## src/rtl/mesm6_busctl.sv

```systemverilog
// MESM-6 bus controller: decodes CPU word addresses to data RAM or NDEV
// 8-word I/O windows, runs the request FSM with a slave timeout watchdog and
// reports bus errors. The pic_irq vector fans the slave interrupts into the PIC.
// Optional feature macro: MESM6_BUSCTL_ERRLOG_EN adds a sticky first-error log.
module mesm6_busctl #(
  parameter int unsigned AW      = 15,
  parameter int unsigned DW      = 48,
  parameter int unsigned NDEV    = 6,
  parameter logic [5:0]  RAM_TOP = 6'o77,
  parameter int unsigned TIMEOUT = 255
) (
  input  logic               clk,
  input  logic               reset_n,
  input  logic [AW-1:0]      cpu_addr,
  input  logic               cpu_read,
  input  logic               cpu_write,
  input  logic [DW-1:0]      cpu_wdata,
  output logic [DW-1:0]      cpu_rdata,
  output logic               cpu_done,
  output logic               cpu_err,
  output logic [AW-1:0]      mem_addr,
  output logic [DW-1:0]      mem_wdata,
  output logic               mem_read,
  output logic               mem_write,
  input  logic [DW-1:0]      mem_rdata,
  input  logic               mem_done,
  output logic [AW-1:0]      dev_addr,
  output logic [DW-1:0]      dev_wdata,
  output logic [NDEV-1:0]    dev_read,
  output logic [NDEV-1:0]    dev_write,
  input  logic [NDEV*DW-1:0] dev_rdata,
  input  logic [NDEV-1:0]    dev_done,
  input  logic [NDEV-1:0]    dev_int,
  output logic [DW-1:0]      pic_irq
`ifdef MESM6_BUSCTL_ERRLOG_EN
  ,
  output logic [AW-1:0]      err_addr,
  output logic               err_valid,
  input  logic               err_clr
`endif
);

  localparam int unsigned TW = $clog2(TIMEOUT + 1);
  localparam int unsigned WW = AW - 3;

  typedef enum logic [1:0] {IDLE, ACCESS, RESP, RELEASE} state_t;

  state_t            state_q, state_d;
  logic [AW-1:0]     addr_q, addr_d;
  logic [DW-1:0]     wdata_q, wdata_d;
  logic              rd_q, rd_d, wr_q, wr_d;
  logic              started_q, started_d;
  logic [TW-1:0]     timer_q, timer_d;
  logic              mem_read_q, mem_read_d, mem_write_q, mem_write_d;
  logic [NDEV-1:0]   dev_read_q, dev_read_d, dev_write_q, dev_write_d;
  logic              done_q, done_d, err_q, err_d;
  logic [DW-1:0]     rdata_q, rdata_d;
  logic              err_evt;

  logic              is_io, bad, tgt_done;
  logic [WW-1:0]     win_idx;
  logic [NDEV-1:0]   dev_sel;
  logic [DW-1:0]     tgt_rdata;

  // Decode the latched address into a target and mux its done/rdata
  always_comb begin
    is_io     = (addr_q[AW-1 -: 6] == RAM_TOP);
    win_idx   = ~addr_q[AW-1:3];
    dev_sel   = '0;
    tgt_done  = 1'b0;
    tgt_rdata = '0;
    for (int i = 0; i < int'(NDEV); i++) begin
      if (is_io && (win_idx == WW'(i))) dev_sel[i] = 1'b1;
    end
    if (!is_io) begin
      tgt_done  = mem_done;
      tgt_rdata = mem_rdata;
    end
    for (int i = 0; i < int'(NDEV); i++) begin
      if (dev_sel[i]) begin
        tgt_done  = tgt_done | dev_done[i];
        tgt_rdata = tgt_rdata | dev_rdata[i*DW +: DW];
      end
    end
    bad = (rd_q && wr_q) || (is_io && (dev_sel == '0));
  end

  // Next-state and next-output logic of the request FSM
  always_comb begin
    state_d     = state_q;
    addr_d      = addr_q;
    wdata_d     = wdata_q;
    rd_d        = rd_q;
    wr_d        = wr_q;
    started_d   = started_q;
    timer_d     = timer_q;
    mem_read_d  = mem_read_q;
    mem_write_d = mem_write_q;
    dev_read_d  = dev_read_q;
    dev_write_d = dev_write_q;
    done_d      = 1'b0;
    err_d       = 1'b0;
    rdata_d     = rdata_q;
    err_evt     = 1'b0;

    case (state_q)
      IDLE: begin
        if (cpu_read || cpu_write) begin
          addr_d    = cpu_addr;
          wdata_d   = cpu_wdata;
          rd_d      = cpu_read;
          wr_d      = cpu_write;
          started_d = 1'b0;
          timer_d   = '0;
          state_d   = ACCESS;
        end
      end
      ACCESS: begin
        if (!started_q) begin
          // First ACCESS cycle: raise the strobe unless the request is illegal
          started_d = 1'b1;
          if (!bad) begin
            mem_read_d  = rd_q && !is_io;
            mem_write_d = wr_q && !is_io;
            dev_read_d  = rd_q ? dev_sel : '0;
            dev_write_d = wr_q ? dev_sel : '0;
          end
        end else if (bad) begin
          state_d = RESP;
          done_d  = 1'b1;
          err_d   = 1'b1;
          rdata_d = '0;
          err_evt = 1'b1;
        end else if (tgt_done) begin
          mem_read_d  = 1'b0;
          mem_write_d = 1'b0;
          dev_read_d  = '0;
          dev_write_d = '0;
          state_d     = RESP;
          done_d      = 1'b1;
          rdata_d     = rd_q ? tgt_rdata : '0;
        end else if (timer_q == TW'(TIMEOUT - 1)) begin
          mem_read_d  = 1'b0;
          mem_write_d = 1'b0;
          dev_read_d  = '0;
          dev_write_d = '0;
          state_d     = RESP;
          done_d      = 1'b1;
          err_d       = 1'b1;
          rdata_d     = '0;
          err_evt     = 1'b1;
        end else begin
          timer_d = timer_q + TW'(1);
        end
      end
      RESP: begin
        state_d = RELEASE;
      end
      RELEASE: begin
        if (!cpu_read && !cpu_write) state_d = IDLE;
      end
      default: state_d = IDLE;
    endcase
  end

  // State and registered outputs
  always_ff @(posedge clk or negedge reset_n) begin
    if (!reset_n) begin
      state_q     <= IDLE;
      addr_q      <= '0;
      wdata_q     <= '0;
      rd_q        <= 1'b0;
      wr_q        <= 1'b0;
      started_q   <= 1'b0;
      timer_q     <= '0;
      mem_read_q  <= 1'b0;
      mem_write_q <= 1'b0;
      dev_read_q  <= '0;
      dev_write_q <= '0;
      done_q      <= 1'b0;
      err_q       <= 1'b0;
      rdata_q     <= '0;
    end else begin
      state_q     <= state_d;
      addr_q      <= addr_d;
      wdata_q     <= wdata_d;
      rd_q        <= rd_d;
      wr_q        <= wr_d;
      started_q   <= started_d;
      timer_q     <= timer_d;
      mem_read_q  <= mem_read_d;
      mem_write_q <= mem_write_d;
      dev_read_q  <= dev_read_d;
      dev_write_q <= dev_write_d;
      done_q      <= done_d;
      err_q       <= err_d;
      rdata_q     <= rdata_d;
    end
  end

`ifdef MESM6_BUSCTL_ERRLOG_EN
  // Sticky first-error log; a new error beats a concurrent clear
  always_ff @(posedge clk or negedge reset_n) begin
    if (!reset_n) begin
      err_valid <= 1'b0;
      err_addr  <= '0;
    end else if (err_evt && (!err_valid || err_clr)) begin
      err_valid <= 1'b1;
      err_addr  <= addr_q;
    end else if (err_clr) begin
      err_valid <= 1'b0;
    end
  end
`else
  logic unused_err_evt;
  assign unused_err_evt = err_evt;
`endif

  // Slave interrupts to the PIC; the PIC's own request is not looped back
  always_comb begin
    pic_irq = '0;
    for (int i = 1; i < int'(NDEV); i++) pic_irq[i-1] = dev_int[i];
  end

  logic unused_pic_int;
  assign unused_pic_int = dev_int[0];

  assign cpu_rdata = rdata_q;
  assign cpu_done  = done_q;
  assign cpu_err   = err_q;
  assign mem_addr  = addr_q;
  assign mem_wdata = wdata_q;
  assign mem_read  = mem_read_q;
  assign mem_write = mem_write_q;
  assign dev_addr  = addr_q;
  assign dev_wdata = wdata_q;
  assign dev_read  = dev_read_q;
  assign dev_write = dev_write_q;

endmodule

```

## config.mk

```make
export PLATFORM = asap7
export DESIGN_NAME = mesm6_busctl
export DESIGN_NICKNAME = d
export VERILOG_FILES = /design/src/rtl/mesm6_busctl.sv
export SDC_FILE = /design/constraint.sdc
export NUM_CORES = 1
export LEC_CHECK = 0
export BUFFER_PORTS_ARGS = -buffer_cell BUFx2_ASAP7_75t_R
export CAP_MARGIN = 30
export CORE_AREA = 1 1 21.7 21.9
export CORNER = TC
export DETAILED_ROUTE_END_ITERATION = 12
export DIE_AREA = 0 0 22.7 22.9
export GPL_TIMING_DRIVEN = 0
export PLACE_DENSITY = 0.66
export SETUP_SLACK_MARGIN = 40.0
export SKIP_LAST_GASP = 1
export SLEW_MARGIN = 20
export SYNTH_ARGS = -nofsm -noshare
export SYNTH_HDL_FRONTEND = slang
export SYNTH_SLANG_ARGS = --single-unit
```

## constraint.sdc

```tcl
# times in ps, capacitances in fF
create_clock -name clk -period 389 [get_ports clk]
set_input_delay 77.8 -clock clk [delete_from_list [all_inputs] [get_ports clk]]
set_output_delay 77.8 -clock clk [all_outputs]
set_load 0.5 [all_outputs]
```

# ---- Word-level counts from Yosys, hierarchy flattened
# Index checks and enable logic that the tools add are counted.
dict set report word_totals {
  word_cells 138
  register_bits 140
}
dict set report classes {
  eq_ne 18
  bitwise_logic 14
  mux 64
  add_sub_neg 1
  n_reduce_logical 27
}
# op count
set ops {}
lappend ops {{48-bit two-way mux} 11}
lappend ops {{48-bit bitwise OR} 6}
lappend ops {{6-bit two-way mux} 9}
lappend ops {{8-bit two-way mux} 5}
lappend ops {{1-bit two-way mux} 30}
lappend ops {{12-bit by 2-bit == test with 1-bit output (second input constant)} 2}
lappend ops {{12-bit by 3-bit == test with 1-bit output (second input constant)} 2}
lappend ops {{8-bit one-hot mux with 2 select lines} 1}
lappend ops {{12-bit by 1-bit == test with 1-bit output (second input constant)} 1}
lappend ops {{12-bit logical NOT} 1}
lappend ops {{2-bit two-way mux} 6}
lappend ops {{2-bit inequality test (second input constant)} 6}
lappend ops {{12-bit inverter} 1}
lappend ops {{1-bit logical AND} 11}
lappend ops {{8-bit by 1-bit adder with 8-bit output (second input constant)} 1}
lappend ops {{8-bit == test (second input constant)} 1}
lappend ops {{2-bit one-hot mux with 4 select lines} 1}
lappend ops {{6-bit == test (second input constant)} 1}
lappend ops {{6-bit logical NOT} 1}
lappend ops {{1-bit bitwise OR} 6}
lappend ops {{3-bit AND reduction} 2}
lappend ops {{6-bit AND reduction} 1}
lappend ops {{2-bit == test (second input constant)} 2}
lappend ops {{4-bit inequality test (second input constant)} 1}
lappend ops {{other kinds (11)} 15}

# ---- Depth between registers and ports, before layout
# Gate-level depths: netlist of the first run.
dict set report depth {
  word_depth 19
  depth_mapped 10
  mapped_depth_nobuf 6
}

# ---- Worst setup path before layout of the first run
# OpenSTA, ideal clock, no wires.
dict set report synth_timing {
  kind {register to register}
  startpoint {register addr_q[8] (netlist: dev_addr[8])}
  endpoint {register rdata_q[10] (netlist: cpu_rdata[10])}
  synth_period_minus_slack_ps 353.3
  stages_incl_launch_ff 9
  path_buffers 2
  t_arrival_ps 334.4
  slack_ps 35.7
  setup_time_ps 18.8
  path_cell_list {DFFASRHQNx1 OR5x1 OR5x1 OA21x2 OA211x2 NOR2x1 BUFx3 BUFx4f AO22x2}
}
dict set report synth_via {
  elab_chain_len 18
  word_cells_on_any_way 49
}
# element line
set synth_rtl {}
lappend synth_rtl {{from (decl)} 49} ;# logic [AW-1:0] addr_q, addr_d;
lappend synth_rtl {{from (signal assigned)} 185} ;# addr_q <= addr_d;
lappend synth_rtl {{12-bit inverter *} 68} ;# win_idx = ~addr_q[AW-1:3];
lappend synth_rtl {{12-bit logical NOT} 73} ;# if (is_io && (win_idx == WW'(i))) dev_sel[i] = 1'b1;
lappend synth_rtl {{1-bit logical AND} 73}
lappend synth_rtl {{1-bit two-way mux} 73}
lappend synth_rtl {{48-bit two-way mux} 80} ;# if (dev_sel[i]) begin
lappend synth_rtl {{48-bit bitwise OR} 82} ;# tgt_rdata = tgt_rdata | dev_rdata[i*DW +: DW];
lappend synth_rtl {{48-bit two-way mux} 80}
lappend synth_rtl {{48-bit bitwise OR} 82}
lappend synth_rtl {{(+2 left out)} --}
lappend synth_rtl {{48-bit two-way mux} 80}
lappend synth_rtl {{48-bit bitwise OR} 82}
lappend synth_rtl {{48-bit two-way mux} 80}
lappend synth_rtl {{48-bit bitwise OR} 82}
lappend synth_rtl {{48-bit two-way mux} 80}
lappend synth_rtl {{48-bit two-way mux} 141} ;# rdata_d = rd_q ? tgt_rdata : '0;
lappend synth_rtl {{48-bit two-way mux} 134} ;# end else if (tgt_done) begin
lappend synth_rtl {{48-bit two-way mux} 128} ;# end else if (bad) begin
lappend synth_rtl {{to (signal assigned)} 197} ;# rdata_q <= rdata_d;
lappend synth_rtl {{to (decl)} 57} ;# logic [DW-1:0] rdata_q, rdata_d;
# Mark *: on every way between the ends. The rest lies on a longest branch, timed or not.
# A chain may end at the register's enable or synchronous reset.

# ---- Final worst setup path of the first run
dict set report layout_timing {
  startpoint {register addr_q[8] (netlist: dev_addr[8])}
  endpoint {register rdata_q[3] (netlist: cpu_rdata[3])}
}
# The elaborated chain is that of the path after synthesis.

==> qor.yml, run 1 <==
area_growth_pct: 49.6
clk_pin_slew_worst_paths_ps: 15
synth_area_sq_um: 133
startpoint_type: "register"
p_leak_nw: 162
grt_pass1_vias: 13007
period_needed_ps: 371
irDropWorstVdd_uv: 3450
ys_seq_elements: 140
cts_tree: "built"
ys_seq_area_frac: 0.400
route.detailed.drc: 0
synth_compound_area_frac: 0.305
grt.total_usage: 0.126
htreeDepth: 4
initial_core_util: 0.310
numClockSinks: 140
hpwlAfterDp_um: 4650
rows: 77
io_pins: 654
ys.warnings.count: 1
core_region_area_sq_um: 429
finalHoldViolations: 0
hold_class: "input pin to register"
async_flop_share: 1.00
via_per_inst: 6.98
via_count: 13914
place.gp.congestion: 0.608
worstSkewPairLatency_ps: 87
setup_viol: 0
crit_path_end_kind: "register"
ant_nets: 0
dieArea_sq_um: 520
wl_m2_um: 1830
firstDrtPassIters: 4
drive_above_1_share: 0.549
clock_skew_ps: 5.71
synth_area_per_cell_sq_um: 0.132
power.total_mw: 2.24
cp_cell_sequence: "BUFx3 -> OR4x1 -> OR5x1 -> OA21x2 -> OA211x2 -> AO21x2 -> BUFx6f -> AO22x2"
crit_type: "register to register"
grt-ovfl-total: 0
tightest_slew_ps: 114
place_area_sq_um: 190
synth_comb_area_leader: "compound AO/OA/AOI/OAI gates"
final_cell_mix: "BUFx2 (760), INVx1 (158), DFFASRHQNx1 (140), TIEHIx1 (140)"
fin_area_sq_um: 199
final.setup.tns_ps: 0
n_antenna_cell: 0
cts_root_buf: "BUFx4"
wirelength_um: 5650
wl_per_cell_um: 2.83
status: "complete, no violations"
slew_violations: 0
critPathSlowestCell: "DFFASRHQNx1"
clock_path_buffers: 2
wl_m3_um: 2510
die_w_um: 22.7
netlist-cell-type-count: 32
synthAdderAreaFrac: 0
drt_first_iter_violations: 301
multiInputGateArea_sq_um: 58.9
r2r_cells: 8
maxCapViolations: 0
cts_inserted_buffers: 17
final_common_cell: "BUFx2"
ys.flop_type: "DFFASRHQNx1"
whs_path_depth: 2
critPathArrivalTime_ps: 449
regArea_sq_um: 53.1
grt_max_degree: 52
critPathMaxFanout: 10
synth-simple-area-share: 0.134
powerDensity_mw_per_mm2: 11300
syn_inst: 1002
die_height_um: 22.9
slew_headroom: 0.645
finalCritPeriodShare: 0.953
max_freq_mhz: 2700
whs_ps: 15.2
crit_required_ps: 467
rsz0062_at_grt: "yes"
m4_length_um: 932
nets: 2244
grt_pass1_wl_um: 7930
num-fill-cells: 2297
cpPeakStageDelay_ps: 65
portBuffers: 604
synth-xor-area-share: 0.00121
## path summary, 6_finish.rpt
path | slack (ps) | startpoint | endpoint
setup / recovery | 18 | dev_addr[8]$_DFFE_PN0P_ | cpu_rdata[3]$_DFFE_PN0P_
hold / removal | 15 | cpu_wdata[7] | dev_wdata[7]$_DFFE_PN0P_
setup reg to reg | 18 | dev_addr[8]$_DFFE_PN0P_ | cpu_rdata[3]$_DFFE_PN0P_
hold reg to reg | 68 | dev_read[1]$_DFFE_PN0P_ | dev_read[1]$_DFFE_PN0P_
max in group asynchronous | 263 | reset_n | cpu_rdata[15]$_DFFE_PN0P_
min in group asynchronous | 16 | reset_n | dev_wdata[13]$_DFFE_PN0P_
## cell families after synthesis
logic type,after synthesis
other,2
buffers and inverters,345
XOR/XNOR,1
flip-flops,140
AO/OA/AOI/OAI,316
AND/OR/NAND/NOR,198
## cell usage after synthesis (20+ instances only)
master / number / area (sq um)
AO222x2: 48 / 8.40
AND2x2: 23 / 2.01
BUFx2: 175 / 12.8
AO22x2: 47 / 6.85
AND3x1: 78 / 6.82
OR3x1: 44 / 3.85
AO21x1: 80 / 7.00
DFFASRHQNx1: 140 / 53.1
INVx1: 159 / 6.95
AO22x1: 81 / 10.6
OA211x2: 20 / 2.33
## repair_timing
| item | in CTS | in global routing |
|---|---|---|
| hold buffers | 1 | 0 |
| endpoints found under the hold margin | 12 | 0 |
| setup buffers | 12 | 3 |
| gates cloned | 2 | 2 |
| pin swaps | 7 | 14 |
| resized for setup | 27 | 19 |
| setup endpoints to repair | 70 | 69 |
## per-stage QoR
step / instances / setup WS [ps] / util
final: 1993 / 18.3 / 0.463
after global routing: 1993 / 8.16 / 0.463
after CTS: 1988 / 17.9 / 0.460
after detailed placement: 1943 / 1.20 / 0.444
after global placement: 1941 / -0.330 / 0.441
after floorplan: 1183 / 40.1 / -
## report_power, final
group	internal, mW	switching, mW	leakage [nW]	total [mW]
Clock	0.231	0.175	7.03	0.406
Sequential	0.611	0.0697	22.2	0.681
Combinational	0.638	0.513	133	1.15
Total	1.48	0.758	162	2.24
## worst max-delay path: cells and delay by family (launching register included)
family | cells | cell delay [ps]
flip-flops | 1 | 65
AO/OA/AOI/OAI | 4 | 144
AND/OR/NAND/NOR | 2 | 89
buffers and inverters | 2 | 58
## sequential cells by signal, summed over array words and instances, names as in the netlist, 2 cells and up
signal / cells
dev_wdata: 48
dev_read: 6
dev_addr: 15
state_q: 2
dev_write: 6
timer_q: 8
cpu_rdata: 48
## layout make-up
class / instances / share of cell area
Tie cell: 183 / 0.0403
Sequential cell: 140 / 0.267
Buffer: 186 / 0.0759
Multi-Input combinational cell: 515 / 0.297
Tap cell: 154 / 0.0226
Timing Repair Buffer: 626 / 0.237
Inverter: 159 / 0.0351
Clock buffer: 22 / 0.0212
Clock inverter: 8 / 0.00360
## per-layer routing
layer  share of wire  vias up  track usage
M1                 -     4953            -
M2              0.32     7312        0.248
M3              0.44     1307        0.243
M4              0.16      342       0.0788
M5             0.066        0       0.0538
M6                 0        0            0
M7                 0        -            0
Note: power is estimated with default switching activity, not from simulation.
==> inputs of run 2 (changes only) <==
- SETUP_SLACK_MARGIN: 40.0 -> 15.0
==> run 2 against run 1 <==
  * Largest cell class unchanged
  * Highest routed layer unchanged
  * Fmax grew 0.30%
  * Hold slack lost 0.27 ps
  * Clock skew is essentially flat
  * Flip-flop and latch count is the same
  * Critical endpoint unchanged
  * Largest power group unchanged
  * Final cell count shrank 0.30%
  * Combinational power is essentially flat
  * Critical path depth shrank 1
  * Non-clock buffer count shrank 7
==> qor.yml, run 2 (same netlist as run 1, synthesis figures left out) <==
irDropWorstVdd_uv: 3300
critPathMaxFanout: 10
slew_headroom: 0.636
portBuffers: 604
power.share.combinational: 0.506
core_region_area_sq_um: 429
maxCapViolations: 0
setup_slack_ps: 19.4
final_cell_mix: "BUFx2 (768), INVx1 (158), DFFASRHQNx1 (140), TIEHIx1 (140), AO22x1 (81)"
timing.rr.start: "dev_addr[9]$_DFFE_PN0P_"
cpMostUsedCell: "OR5x1"
finalHoldViolations: 0
drive_above_1_share: 0.546
netSwitchingFraction: 0.346
area_growth_pct: 48.4
io_pins: 654
initial_core_util: 0.310
cpPeakStageDelay_ps: 71
grt.total_usage: 0.127
switchingPower_uw: 764
via_per_inst: 7.05
worstSkewPairLatency_ps: 86
route.detailed.drc: 0
final_common_cell: "BUFx2"
place.gp.congestion: 0.616
firstDrtPassIters: 5
die_height_um: 22.9
grt_pass1_vias: 13157
dieArea_sq_um: 520
crit_required_ps: 466
die_w_um: 22.7
finalCritPeriodShare: 0.950
setup_viol: 0
r2r-end: "cpu_rdata[3]$_DFFE_PN0P_"
numClockSinks: 140
p_int_mw: 1.44
endpoint: "cpu_rdata[3]$_DFFE_PN0P_"
crit_buf_inv: 1
htreeDepth: 4
grt-ovfl-total: 0
cts_inserted_buffers: 17
status: "complete, no violations"
grt_pass1_wl_um: 8020
power.total_mw: 2.21
slew_violations: 0
r2r_setup_slack_ps: 19
wl_per_cell_um: 2.88
clock_skew_ps: 5.74
crit_start: "dev_addr[9]$_DFFE_PN0P_"
powerDensity_mw_per_mm2: 11200
m4_length_um: 977
rsz0062_at_grt: "yes"
crit_type: "register to register"
wl_m3_um: 2550
via_count: 14001
pwr-share-clk: 0.184
cp_cell_sequence: "OR5x1 -> OR5x1 -> OA21x2 -> OA211x2 -> AO21x2 -> BUFx6f -> AO22x2"
crit_path_end_kind: "register"
p_leak_nw: 158
cts_tree: "built"
clk_pin_slew_worst_paths_ps: 16
rows: 77
r2r_cells: 7
n_antenna_cell: 0
power.share.sequential: 0.309
clock_path_buffers: 2
hold_class: "input pin to register"
pre_cts_slack_ps: -1.50
critPathArrivalTime_ps: 447
crit_family: "compound AO/OA/AOI/OAI gates"
startpoint_type: "register"
period_needed_ps: 370
wirelength_um: 5730
grt_max_degree: 53
drt_first_iter_violations: 251
max_freq_mhz: 2710
critPathSlowestCell: "DFFASRHQNx1"
wl_m2_um: 1830
hpwlAfterDp_um: 4720
ant_nets: 0
worstSetupPathDepth: 7
tightest_slew_ps: 116
cts_root_buf: "BUFx4"
nets: 2237
-- run 2: power groups by stage --
stage	combinational (mW)	sequential [mW]	clock [mW]
floorplan	0.639	0.683	0
global placement	1.08	0.692	0
detailed placement	1.09	0.693	0
CTS	1.10	0.684	0.413
global route	1.17	0.691	0.429
finish	1.12	0.683	0.406
-- run 2: stage by stage --
stage          cell area (sq um)  TNS [ps]   util  cells  hold WS, ps
2_1_floorplan                141         0      -   1183         56.6
3_3_place_gp                 189         0  0.441   1941         70.0
3_5_place_dp                 190     -8.90  0.443   1943         69.8
4_1_cts                      196         0  0.456   1977         9.58
5_1_grt                      197         0  0.459   1987         7.82
6_report                     197         0  0.459   1987         15.0
-- run 2: worst min path at each step --
stage,startpoint,endpoint,slack (ps),cells past startpoint
after floorplan,reset_n,cpu_done$_DFF_PN0_,57,0
after global placement,mem_read$_DFFE_PN0P_,mem_read$_DFFE_PN0P_,70,2
after detailed placement,mem_read$_DFFE_PN0P_,mem_read$_DFFE_PN0P_,70,2
after CTS,cpu_wdata[7],dev_wdata[7]$_DFFE_PN0P_,10,2
after global routing,cpu_wdata[7],dev_wdata[7]$_DFFE_PN0P_,8,2
final,cpu_wdata[7],dev_wdata[7]$_DFFE_PN0P_,15,2
-- run 2: layout make-up --
| cell class | count | area (sq um) |
|---|---|---|
| Clock inverter | 11 | 1.24 |
| Buffer | 186 | 14.6 |
| Multi-Input combinational cell | 515 | 58.6 |
| Timing Repair Buffer | 619 | 46.1 |
| Sequential cell | 140 | 53.1 |
| Inverter | 159 | 6.97 |
| Tie cell | 183 | 8.00 |
| Tap cell | 154 | 4.49 |
| Fill cell | 2261 | 232 |
| Clock buffer | 20 | 3.85 |
-- run 2: repair_timing --
item / CTS / global route
cloned: 0 / 1
pin swaps: 0 / 5
endpoints found under the hold margin: 7 / 0
resized for setup: 11 / 16
endpoints found under the setup margin: 26 / 57
setup buffers: 2 / 9
hold buffers: 1 / 0
-- run 2: layer usage --
layer,share of wire,GRT usage,vias to the layer above
M2,0.32,0.252,7359
M5,0.065,0.0523,0
M7,0,0,-
M3,0.44,0.247,1365
M4,0.17,0.0776,337
M1,-,-,4940
M6,0,0,0
-- run 2: worst register-to-register path: stages, from the launching register on --
cell and delay, ps:
DFFASRHQNx1 71, OR5x1 59, OR5x1 49, OA21x2 29, OA211x2 46, AO21x2 42
BUFx6f 32, AO22x2 33
